[src/rtl/lo_gen_pkg.sv]
// Shared types for the multi-channel LO generator: per-channel config record,
// its reset value and the period helper.
package lo_gen_pkg;

    // Widest divider/dead-time fields a channel supports; top-level fields are zero-extended.
    localparam int LO_DIV_W   = 8;
    localparam int LO_DEAD_W  = 3;
    localparam int LO_DEF_DIV = 3;
    localparam int LO_CNT_W   = LO_DIV_W + 1;

    typedef struct packed {
        logic                en;
        logic [LO_DIV_W-1:0] div;
        logic [LO_DIV_W:0]   phase;
        logic [LO_DEAD_W-1:0] dead;
    } lo_cfg_t;

    localparam lo_cfg_t LO_CFG_RST = '{
        en:    1'b0,
        div:   LO_DIV_W'(LO_DEF_DIV),
        phase: '0,
        dead:  '0
    };

    // Full LO period in clk cycles: two half-periods of (div+1).
    function automatic logic [LO_CNT_W:0] period(input logic [LO_DIV_W-1:0] div);
        return {1'b0, div, 1'b0} + (LO_CNT_W+1)'(2);
    endfunction

endpackage

[src/rtl/lo_generator_if.sv]
// Configuration bus of lo_generator: write strobe, target channel, channel
// fields and the global phase-align strobe.
interface lo_generator_if #(
    parameter int NUM_CH = 2,
    parameter int DIV_W  = 8,
    parameter int DEAD_W = 3
);
    localparam int CH_W = (NUM_CH > 1) ? $clog2(NUM_CH) : 1;

    logic              cfg_wr;
    logic [CH_W-1:0]   cfg_ch;
    logic              cfg_en;
    logic [DIV_W-1:0]  cfg_div;
    logic [DIV_W:0]    cfg_phase;
    logic [DEAD_W-1:0] cfg_dead;
    logic              cfg_sync;

    modport master (
        output cfg_wr, cfg_ch, cfg_en, cfg_div, cfg_phase, cfg_dead, cfg_sync
    );

    modport slave (
        input cfg_wr, cfg_ch, cfg_en, cfg_div, cfg_phase, cfg_dead, cfg_sync
    );

endinterface

[src/rtl/lo_generator_channel.sv]
// One LO channel: shadow/active config, period counter and registered
// non-overlapping lo_p/lo_n pair, with an optional external-pair override.
module lo_channel
    import lo_gen_pkg::*;
#(
    parameter int DEF_DIV = LO_DEF_DIV
) (
    input  logic    clk,
    input  logic    rst,
    input  logic    wr,
    input  lo_cfg_t wcfg,
    input  logic    sync,
    input  logic    byp,
    input  logic    byp_p,
    input  logic    byp_n,
    output logic    lo_p,
    output logic    lo_n,
    output logic    lo_tick
);

    localparam lo_cfg_t CFG_RST = '{
        en:    LO_CFG_RST.en,
        div:   LO_DIV_W'(DEF_DIV),
        phase: LO_CFG_RST.phase,
        dead:  LO_CFG_RST.dead
    };
    localparam logic [LO_CNT_W-1:0] CNT_ONE  = LO_CNT_W'(1);
    localparam logic [LO_CNT_W:0]   WRAP_ONE = (LO_CNT_W+1)'(1);

    lo_cfg_t             shd, act, shd_eff;
    logic [LO_CNT_W-1:0] cnt, sync_cnt;
    logic [LO_CNT_W:0]   last_act, last_new;
    logic [LO_DIV_W-1:0] dead_x, dead_eff;
    logic [LO_CNT_W-1:0] p_lo, p_hi, n_lo, n_hi;
    logic                wrap, p_nxt, n_nxt, t_nxt;

    // A write in this cycle is already visible to a same-cycle wrap or sync.
    assign shd_eff = wr ? wcfg : shd;

    always_comb begin
        last_act = period(act.div) - WRAP_ONE;
        last_new = period(shd_eff.div) - WRAP_ONE;
        wrap     = ({1'b0, cnt} == last_act);
        sync_cnt = ({1'b0, shd_eff.phase} > last_new) ? last_new[LO_CNT_W-1:0]
                                                       : shd_eff.phase;

        // Dead time is clamped to div so each phase keeps at least one high cycle.
        dead_x   = LO_DIV_W'(act.dead);
        dead_eff = (dead_x > act.div) ? act.div : dead_x;
        p_lo     = {1'b0, dead_eff};
        p_hi     = {1'b0, act.div};
        n_lo     = p_hi + p_lo + CNT_ONE;
        n_hi     = {act.div, 1'b1};

        p_nxt = act.en & (cnt >= p_lo) & (cnt <= p_hi);
        n_nxt = act.en & (cnt >= n_lo) & (cnt <= n_hi);
        t_nxt = act.en & (cnt == '0);
    end

    always_ff @(posedge clk) begin
        if (rst) begin
            shd     <= CFG_RST;
            act     <= CFG_RST;
            cnt     <= '0;
            lo_p    <= 1'b0;
            lo_n    <= 1'b0;
            lo_tick <= 1'b0;
        end else begin
            if (wr)
                shd <= wcfg;

            // A disabled channel tracks its shadow every cycle so enabling starts at cnt=0.
            if (sync) begin
                act <= shd_eff;
                cnt <= shd_eff.en ? sync_cnt : '0;
            end else if (!act.en || wrap) begin
                act <= shd_eff;
                cnt <= '0;
            end else begin
                cnt <= cnt + CNT_ONE;
            end

            if (byp) begin
                lo_p    <= act.en & byp_p;
                lo_n    <= act.en & byp_n;
                lo_tick <= 1'b0;
            end else begin
                lo_p    <= p_nxt;
                lo_n    <= n_nxt;
                lo_tick <= t_nxt;
            end
        end
    end

endmodule

[src/rtl/lo_generator.sv]
// NUM_CH-channel LO generator: config write decode, sync fan-out and the
// optional external-LO bypass (enabled with LO_EXT_BYPASS_EN).
module lo_generator
    import lo_gen_pkg::*;
#(
    parameter int NUM_CH  = 2,
    parameter int DIV_W   = 8,
    parameter int DEAD_W  = 3,
    parameter int DEF_DIV = 3
) (
    input  logic               clk,
    input  logic               rst,
    lo_generator_if.slave      cfg,
    input  logic               ext_lo_en,
    input  logic               ext_lo_p,
    input  logic               ext_lo_n,
    output logic [NUM_CH-1:0]  lo_p,
    output logic [NUM_CH-1:0]  lo_n,
    output logic [NUM_CH-1:0]  lo_tick
);

    localparam int CH_W = (NUM_CH > 1) ? $clog2(NUM_CH) : 1;

    lo_cfg_t wcfg;
    logic    byp, byp_p, byp_n;

    assign wcfg = '{
        en:    cfg.cfg_en,
        div:   LO_DIV_W'(cfg.cfg_div),
        phase: LO_CNT_W'(cfg.cfg_phase),
        dead:  LO_DEAD_W'(cfg.cfg_dead)
    };

`ifdef LO_EXT_BYPASS_EN
    logic [1:0] sy_p, sy_n;

    // Two-flop synchroniser for the asynchronous external pair.
    always_ff @(posedge clk) begin
        if (rst) begin
            sy_p <= '0;
            sy_n <= '0;
        end else begin
            sy_p <= {sy_p[0], ext_lo_p};
            sy_n <= {sy_n[0], ext_lo_n};
        end
    end

    assign byp   = ext_lo_en;
    assign byp_p = sy_p[1];
    assign byp_n = sy_n[1];
`else
    wire unused_ext = ^{ext_lo_en, ext_lo_p, ext_lo_n};

    assign byp   = 1'b0;
    assign byp_p = 1'b0;
    assign byp_n = 1'b0;
`endif

    // Channel indices beyond NUM_CH-1 match no instance, so such writes drop.
    for (genvar i = 0; i < NUM_CH; i++) begin : g_ch
        lo_channel #(
            .DEF_DIV (DEF_DIV)
        ) u_ch (
            .clk     (clk),
            .rst     (rst),
            .wr      (cfg.cfg_wr && (cfg.cfg_ch == CH_W'(i))),
            .wcfg    (wcfg),
            .sync    (cfg.cfg_sync),
            .byp     (byp),
            .byp_p   (byp_p),
            .byp_n   (byp_n),
            .lo_p    (lo_p[i]),
            .lo_n    (lo_n[i]),
            .lo_tick (lo_tick[i])
        );
    end

endmodule

[src/flat_wrapper.sv]
// flat-port wrapper written by rule: the top's interface ports become plain ports
module lo_generator_flat import lo_gen_pkg::*;
#(
    parameter int NUM_CH  = 2,
    parameter int DIV_W   = 8,
    parameter int DEAD_W  = 3,
    parameter int DEF_DIV = 3
)
  (clk, rst, ext_lo_en, ext_lo_p, ext_lo_n, lo_p, lo_n, lo_tick, cfg_cfg_wr, cfg_cfg_ch, cfg_cfg_en, cfg_cfg_div, cfg_cfg_phase, cfg_cfg_dead, cfg_cfg_sync);
  lo_generator_if #(.NUM_CH(NUM_CH), .DIV_W(DIV_W), .DEAD_W(DEAD_W)) cfg_i ();
  input  logic clk;
  input  logic rst;
  input  logic ext_lo_en;
  input  logic ext_lo_p;
  input  logic ext_lo_n;
  output logic [NUM_CH-1:0] lo_p;
  output logic [NUM_CH-1:0] lo_n;
  output logic [NUM_CH-1:0] lo_tick;
  input wire logic [$bits(cfg_i.cfg_wr)-1:0] cfg_cfg_wr;
  input wire logic [$bits(cfg_i.cfg_ch)-1:0] cfg_cfg_ch;
  input wire logic [$bits(cfg_i.cfg_en)-1:0] cfg_cfg_en;
  input wire logic [$bits(cfg_i.cfg_div)-1:0] cfg_cfg_div;
  input wire logic [$bits(cfg_i.cfg_phase)-1:0] cfg_cfg_phase;
  input wire logic [$bits(cfg_i.cfg_dead)-1:0] cfg_cfg_dead;
  input wire logic [$bits(cfg_i.cfg_sync)-1:0] cfg_cfg_sync;
  assign cfg_i.cfg_wr = cfg_cfg_wr;
  assign cfg_i.cfg_ch = cfg_cfg_ch;
  assign cfg_i.cfg_en = cfg_cfg_en;
  assign cfg_i.cfg_div = cfg_cfg_div;
  assign cfg_i.cfg_phase = cfg_cfg_phase;
  assign cfg_i.cfg_dead = cfg_cfg_dead;
  assign cfg_i.cfg_sync = cfg_cfg_sync;
  lo_generator #(.NUM_CH(NUM_CH), .DIV_W(DIV_W), .DEAD_W(DEAD_W), .DEF_DIV(DEF_DIV)) u_core (.clk(clk), .rst(rst), .cfg(cfg_i), .ext_lo_en(ext_lo_en), .ext_lo_p(ext_lo_p), .ext_lo_n(ext_lo_n), .lo_p(lo_p), .lo_n(lo_n), .lo_tick(lo_tick));
endmodule
[config.mk]
export PLATFORM = asap7
export DESIGN_NAME = lo_generator_flat
export DESIGN_NICKNAME = d
export VERILOG_FILES = /design/src/rtl/lo_gen_pkg.sv /design/src/rtl/lo_generator_if.sv /design/src/rtl/lo_generator_channel.sv /design/src/rtl/lo_generator.sv /design/src/flat_wrapper.sv
export SDC_FILE = /design/constraint.sdc
export NUM_CORES = 1
export LEC_CHECK = 0
export BUFFER_PORTS_ARGS = -buffer_cell BUFx2_ASAP7_75t_R
export CORE_MARGIN = 2.5
export CORE_UTILIZATION = 55
export CORNER = BC
export DETAILED_ROUTE_END_ITERATION = 12
export MAX_ROUTING_LAYER = M5
export PLACE_DENSITY = 0.79
export SYNTH_ARGS = -nofsm -noshare
export SYNTH_HDL_FRONTEND = slang
export SYNTH_HIERARCHICAL = 1
export SYNTH_MINIMUM_KEEP_SIZE = 0
export SYNTH_SLANG_ARGS = --single-unit
[constraint.sdc]
# times in ps, capacitances in fF
create_clock -name clk -period 265 [get_ports clk]
set_input_delay 13.25 -clock clk [delete_from_list [all_inputs] [get_ports clk]]
set_output_delay 13.25 -clock clk [all_outputs]
set_load 3 [all_outputs]
==> impl_metrics.toml, run 1 <==
[clock_network]
htreeDepth = 3
clkLatencyLatePin_ps = 50
cts.clk_slew.worst_paths_ps = 22
clock-root-buffer = "BUFx4"
cts_tree = "done"
clk_path_buf_depth = 2
cts.sink_count = 90
cts_buffers = 9

[grt]
grt-ovfl-total = 0
grt_pass1_vias = 6395
grt_usage = 0.0895
grt_pass1_wl_mm = 3.01
grt_max_degree = 28

[drt]
drtIter0Drc = 193
drc = 0
dr_wl_m4_um = 211
wl_m2_um = 717
wl_m3_um = 910
vias = 6983
drt_pre_antenna_iters = 4
vias_per_cell = 7.50
drt_wl_total_mm = 1.87
wl_per_cell_um = 2.00
ant_nets = 0
routed.top_layer = "M5"

[setup_path]
required_ps = 309
r2r-start = "u_core/g_ch[1].u_ch/act[14]$_SDFFE_PP0P_"
critical_path_arrival_ps = 302
cp-start-kind = "register"
startpoint = "u_core/g_ch[1].u_ch/act[14]$_SDFFE_PP0P_"
path_max_fanout = 6
critical_path_class = "register to register"
end_kind = "register"

[layout]
fin_util = 0.618
fill_cells = 810
regArea_um2 = 26.2
multi_input_area_um2 = 58.8
layout-drive-gt1-share = 0.458
final_cell_area_um2 = 102
syn_to_final_growth_pct = 8.58
fin_nets = 862
n_antenna_cell = 0

[worst_hold_path]
hp-class = "primary input to register"
min_from = "cfg_cfg_div[6]"

[logic_synthesis]
syn_avg_cell_area_um2 = 0.123
synth_top_area_cell = "DFFHQNx1"
post-synth-top-count-cell = "DFFHQNx1"
synth_simple_gate_area_frac = 0.262
syn_area_um2 = 93.6
synth_fa_ha_area_frac = 0.0224
ys_seq_area_frac = 0.280
synth_compound_area_frac = 0.276
ys_seq_elements = 90
async_reset_ff_frac = 0
synth-xor-area-share = 0.0685
ys.flop_type = "DFFHQNx1"
syn_inst = 760
yosys_warnings = 35
synth_top_area_share = 0.280
synth_comb_area_leader = "compound AO/OA/AOI/OAI gates"
ys_types = 47
synth_common_cells = "DFFHQNx1, NAND2x1, AND2x2"
synth_area_leaders = "DFFHQNx1, NAND2x1, AND2x2, NOR2x1, OA211x2"

[sta]
finalSetupViolCount = 0
hold_viol_final = 0
tns_ps = 0
min_period_ps = 257
worst_pin_slew_ps = 68.6
slew_headroom = 0.786
fmax_mhz = 3880
rsz0062_at_grt = "no"
worst_clock_skew_ps = 3.83
drv_slew = 0
min_period_over_period = 0.971

[placement]
port_buffers = 31
dpl.hpwl_mm = 1.46
globalplace.congestion = 0.619
place_area_um2 = 98.5

[floorplanning]
rows = 47
die_h_um = 18.0
dieArea_um2 = 326
io_pins = 35
die_w_um = 18.0
start_util = 0.569
core_area_um2 = 164

[run]
drv_cap = 0

[power]
power.density_nw_per_um2 = 13100
peakVddDrop_v = 0.00332
cellLeakagePower_nw = 71.0

[outcome]
status = "complete, no violations"
==> layer usage <==
metal | up-vias | GRT usage
M1 | 2776 | -
M2 | 3754 | 0.159
M3 | 429 | 0.138
M4 | 24 | 0.0207
M5 | 0 | 0.0147
M6 | 0 | -
M7 | - | -
==> cell families after synthesis <==
| group | Yosys count |
|---|---|
| adder cells (fa/ha/maj) | 16 |
| XOR/XNOR | 40 |
| AND/OR/NAND/NOR | 272 |
| other | 1 |
| buffers and inverters | 119 |
| AO/OA/AOI/OAI | 222 |
| flip-flops | 90 |
==> power breakdown <==
group          leakage, nW  internal, W  switching (W)
Clock                 1.06     0.000105       0.000184
Sequential            14.4     0.000547      0.0000249
Combinational         55.4     0.000247       0.000224
Total                 71.0     0.000899       0.000433
==> worst paths after layout <==
kind                                                  to  slack, ps  cells after the start
setup / recovery     u_core/g_ch[1].u_ch/lo_n$_SDFF_PP0_          8                      8
hold / removal    u_core/g_ch[0].u_ch/shd[18]$_SDFF_PP0_          2                      3
setup reg to reg     u_core/g_ch[1].u_ch/lo_n$_SDFF_PP0_          8                      8
hold reg to reg    u_core/g_ch[1].u_ch/shd[4]$_SDFF_PP0_         49                      2
==> state kept, by name, summed over array words and instances, names as in the netlist <==
signal                    flops
u_core/g_ch.u_ch/lo_p         2
u_core/g_ch.u_ch/lo_n         2
u_core/g_ch.u_ch/lo_tick      2
u_core/g_ch.u_ch/act         24
u_core/g_ch.u_ch/cnt         18
u_core/g_ch.u_ch/shd         42
==> critical path: stages (launching register included) <==
cell,delay (ps)
DFFHQNx1,56
XNOR2x2,33
OA31x2,22
OR4x2,40
XOR2x2,23
OA22x2,20
OA211x2,28
AOI221x1,11
AO21x2,16
==> placed cells by master (no fill, tap or decap), drive strengths merged, types with 6 or more instances in the layout <==
cell type / synthesis / layout
AND2: 62 / 62
AND3: 16 / 16
AND4: 8 / 8
AND5: 6 / 6
AO21: 62 / 62
AO22: 6 / 6
AO221: 10 / 10
AO32: 20 / 20
AOI21: 6 / 6
AOI22: 8 / 8
BUF: 64 / 128
DFFHQN: 90 / 90
INV: 55 / 59
MAJ: 16 / 16
NAND2: 70 / 70
NOR2: 56 / 56
OA21: 34 / 34
OA211: 40 / 40
OAI21: 14 / 14
OR2: 24 / 24
OR3: 22 / 22
OR4: 6 / 6
TIELO: 1 / 10
XNOR2: 24 / 24
XOR2: 16 / 16
==> what timing repair did <==
action                    in CTS  in global routing
hold buffers                  24                  0
hold endpoints to repair      36                  0
resized for setup              0                  0
setup buffers                  0                  0
==> per-stage QoR <==
| stage | setup slack, ps | power [W] | instances | hold WS, ps |
|---|---|---|---|---|
| 6_report | 7.59 | 0.00133 | 931 | 1.62 |
| 5_1_grt | 2.09 | 0.00137 | 931 | 0.199 |
| 4_1_cts | 9.92 | 0.00133 | 931 | 0.963 |
| 3_5_place_dp | 4.80 | 0.00105 | 892 | 38.6 |
| 3_3_place_gp | 6.47 | 0.00105 | 892 | 38.9 |
| 2_1_floorplan | 9.20 | 0.00101 | 769 | 18.5 |
==> final cells by class <==
class,count,area share
clock buffers,11,0.0109
clock inverters,4,0.00330
inverters,55,0.0238
multi-input cells,550,0.579
flip-flops and latches,90,0.258
well taps,94,0.0270
tie cells,10,0.00430
repair buffers,117,0.0939
Note: power is estimated with default switching activity, not from simulation.
==> run 2: changes to the inputs <==
--- a/config.mk
+++ b/config.mk
@@ -14,6 +14,4 @@
 export PLACE_DENSITY = 0.79
 export SYNTH_ARGS = -nofsm -noshare
 export SYNTH_HDL_FRONTEND = slang
-export SYNTH_HIERARCHICAL = 1
-export SYNTH_MINIMUM_KEEP_SIZE = 0
 export SYNTH_SLANG_ARGS = --single-unit
==> impl_metrics.toml, run 2 <==
[outcome]
status = "finished, violations left"
violations = "setup timing"

[grt]
grt_usage = 0.0942
grt_max_degree = 26
grt_pass1_vias = 6542
grt-ovfl-total = 0
grt_pass1_wl_mm = 3.15

[sta]
worst_clock_skew_ps = 3.52
min_period_over_period = 1.03
rsz0062_at_grt = "yes"
fin_ws_ps = -7.49
worst_pin_slew_ps = 78.6
min_period_ps = 272
drv_slew = 0
hold_viol_final = 0
fmax_mhz = 3670
finalSetupViolCount = 7
slew_headroom = 0.755

[floorplanning]
core_area_um2 = 164
die_w_um = 18.0
start_util = 0.567
dieArea_um2 = 325
die_h_um = 18.0
io_pins = 35
rows = 47

[layout]
layout_commonest_cell = "BUFx3"
top_regs = "u_core.g_ch.u_ch.shd x42, u_core.g_ch.u_ch.act x24, u_core.g_ch.u_ch.cnt x18"
fin_cells = 961
largest_reg_flops = 42
n_antenna_cell = 0
top_register = "u_core.g_ch.u_ch.shd"
layout-drive-gt1-share = 0.437
fin_nets = 891
syn_to_final_growth_pct = 14.4
most-common-layout-cells = "BUFx3, DFFHQNx1, INVx1"
fin_util = 0.648

[logic_synthesis]
ys_seq_elements = 90
async_reset_ff_frac = 0
yosys_warnings = 1
syn_avg_cell_area_um2 = 0.121
ys_types = 42
synth_simple_gate_area_frac = 0.268
syn_inst = 770
synth_comb_area_leader = "compound AO/OA/AOI/OAI gates"
synth_top_area_share = 0.282
syn-num-nets = 799
synth-xor-area-share = 0.0619
synth_area_leaders = "DFFHQNx1, NAND2x1, AO21x1, XNOR2x2, OA21x2"
syn_area_um2 = 93.2
ys_seq_area_frac = 0.282
post-synth-top-count-cell = "DFFHQNx1"
synth_fa_ha_area_frac = 0.0267
ys.flop_type = "DFFHQNx1"
synth_top_area_cell = "DFFHQNx1"
synth_compound_area_frac = 0.277
synth_common_cells = "DFFHQNx1, INVx1, NAND2x1"

[drt]
drt_wl_total_mm = 1.99
vias = 7221
wl_m3_um = 985
vias_per_cell = 7.51
drc = 0
wl_m2_um = 789
drtIter0Drc = 169
ant_nets = 0
dr_wl_m4_um = 198
wl_per_cell_um = 2.07
drt_pre_antenna_iters = 4

[worst_hold_path]
min_from = "cfg_cfg_div[2]"
hp-class = "primary input to register"

[clock_network]
cts.sink_count = 90
clock-root-buffer = "BUFx4"
clk_path_buf_depth = 2
clkLatencyLatePin_ps = 50
cts.clk_slew.worst_paths_ps = 23
htreeDepth = 3
cts_tree = "done"
cts_buffers = 9

[placement]
port_buffers = 31
globalplace.congestion = 0.633
post-place-cells = 924
dpl.hpwl_mm = 1.55

[setup_path]
cp_slowest_cell = "OR4x2"
path_buf_inv = 2
startpoint = "u_core.g_ch[0].u_ch.shd[4]$_SDFF_PP0_"
critical_path_class = "register to register"
slowest_delay_ps = 38
r2r-start = "u_core.g_ch[0].u_ch.shd[4]$_SDFF_PP0_"
path_max_fanout = 7
cp-start-kind = "register"
r2r_slack_ps = -7
crit_family = "compound AO/OA/AOI/OAI gates"
critical_path_arrival_ps = 315
cpMostUsedCell = "OA211x2"
required_ps = 307
path_cells = "INVx1 -> OA211x2 -> OR4x1 -> OA211x2 -> OR4x1 -> OA211x2 -> OR4x2 -> BUFx6f -> NAND2x1 -> AO32x1"
end_kind = "register"

[power]
peakVddDrop_v = 0.00487
power.density_nw_per_um2 = 14500
cellLeakagePower_nw = 74.6

[run]
drv_cap = 0
[run 2: cell count changes in the layout (fill, tap and decap cells not counted), sizes merged, moves of 8 or more]
cell	delta
AOI21	+11
OA21	+8
AND2	-17
BUF	+27
OA211	-11
TIELO	-10
AO21	-8
NOR2	-13
INV	+9
AND3	+29
OR3	+12
[run 2: through the flow]
| stage | setup TNS (ps) | hold WS [ps] | setup WS, ps | instance area [um^2] | total power, W |
|---|---|---|---|---|---|
| 3_5_place_dp | -111 | 38.4 | -9.59 | 102 | 0.00110 |
| 4_1_cts | -29.4 | 1.42 | -5.39 | 106 | 0.00154 |
| 2_1_floorplan | -32.1 | 24.2 | -12.1 | 93.6 | 0.00102 |
| 3_3_place_gp | -90.7 | 38.3 | -7.81 | 102 | 0.00109 |
| 5_1_grt | -68.6 | 1.54 | -10.4 | 107 | 0.00158 |
| 6_report | -43.3 | 1.82 | -7.49 | 107 | 0.00155 |
[run 2: per-layer routing]
metal / GRT usage / vias to the layer above / share of wire
M1: - / 2869 / -
M2: 0.167 / 3944 / 0.40
M3: 0.149 / 388 / 0.49
M4: 0.0217 / 20 / 0.099
M5: 0.0107 / 0 / 0.0095
M6: - / 0 / 0
M7: - / - / 0
[run 2: worst paths after layout]
path / end / cells after the start
setup / recovery: u_core.g_ch[0].u_ch.cnt[7]$_SDFF_PP0_ / 10
setup reg to reg: u_core.g_ch[0].u_ch.cnt[7]$_SDFF_PP0_ / 10
hold / removal: u_core.g_ch[1].u_ch.shd[14]$_SDFF_PP0_ / 3
hold reg to reg: u_core.g_ch[0].u_ch.shd[3]$_SDFF_PP0_ / 2
[run 2: final cells by class]
cell class	instances	area (um^2)
Multi-Input combinational cell	552	59.4
Inverter	67	2.99
Clock buffer	13	2.26
Tap cell	94	2.74
Clock inverter	3	0.744
Sequential cell	90	26.3
Timing Repair Buffer	142	12.2
Fill cell	827	57.9
[run 2: worst reg2reg max path: stages (launching register included)]
cell	delay, ps
DFFHQNx1	38
INVx1	8
OA211x2	29
OR4x1	24
OA211x2	28
OR4x1	27
OA211x2	28
OR4x2	39
BUFx6f	19
NAND2x1	8
AO32x1	18
[run 2: logic make-up after synthesis]
group | count (synthesis)
AND/OR/NAND/NOR | 278
AO/OA/AOI/OAI | 219
buffers and inverters | 128
flip-flops | 90
XOR/XNOR | 36
adder cells (fa/ha/maj) | 19
[run 2: timing repair]
action | CTS | global route
pin swaps | 3 | 6
setup buffers | 1 | 4
endpoints found under the setup margin | 8 | 10
resized for setup | 3 | 1
cloned | 1 | 0
endpoints found under the hold margin | 20 | 0
hold buffers | 15 | 0
[run 2: where the power goes]
| group | total, W | internal (W) | switching, W |
|---|---|---|---|
| Sequential | 0.000573 | 0.000550 | 0.0000228 |
| Combinational | 0.000529 | 0.000278 | 0.000251 |
| Clock | 0.000445 | 0.000243 | 0.000203 |
| Total | 0.00155 | 0.00107 | 0.000477 |
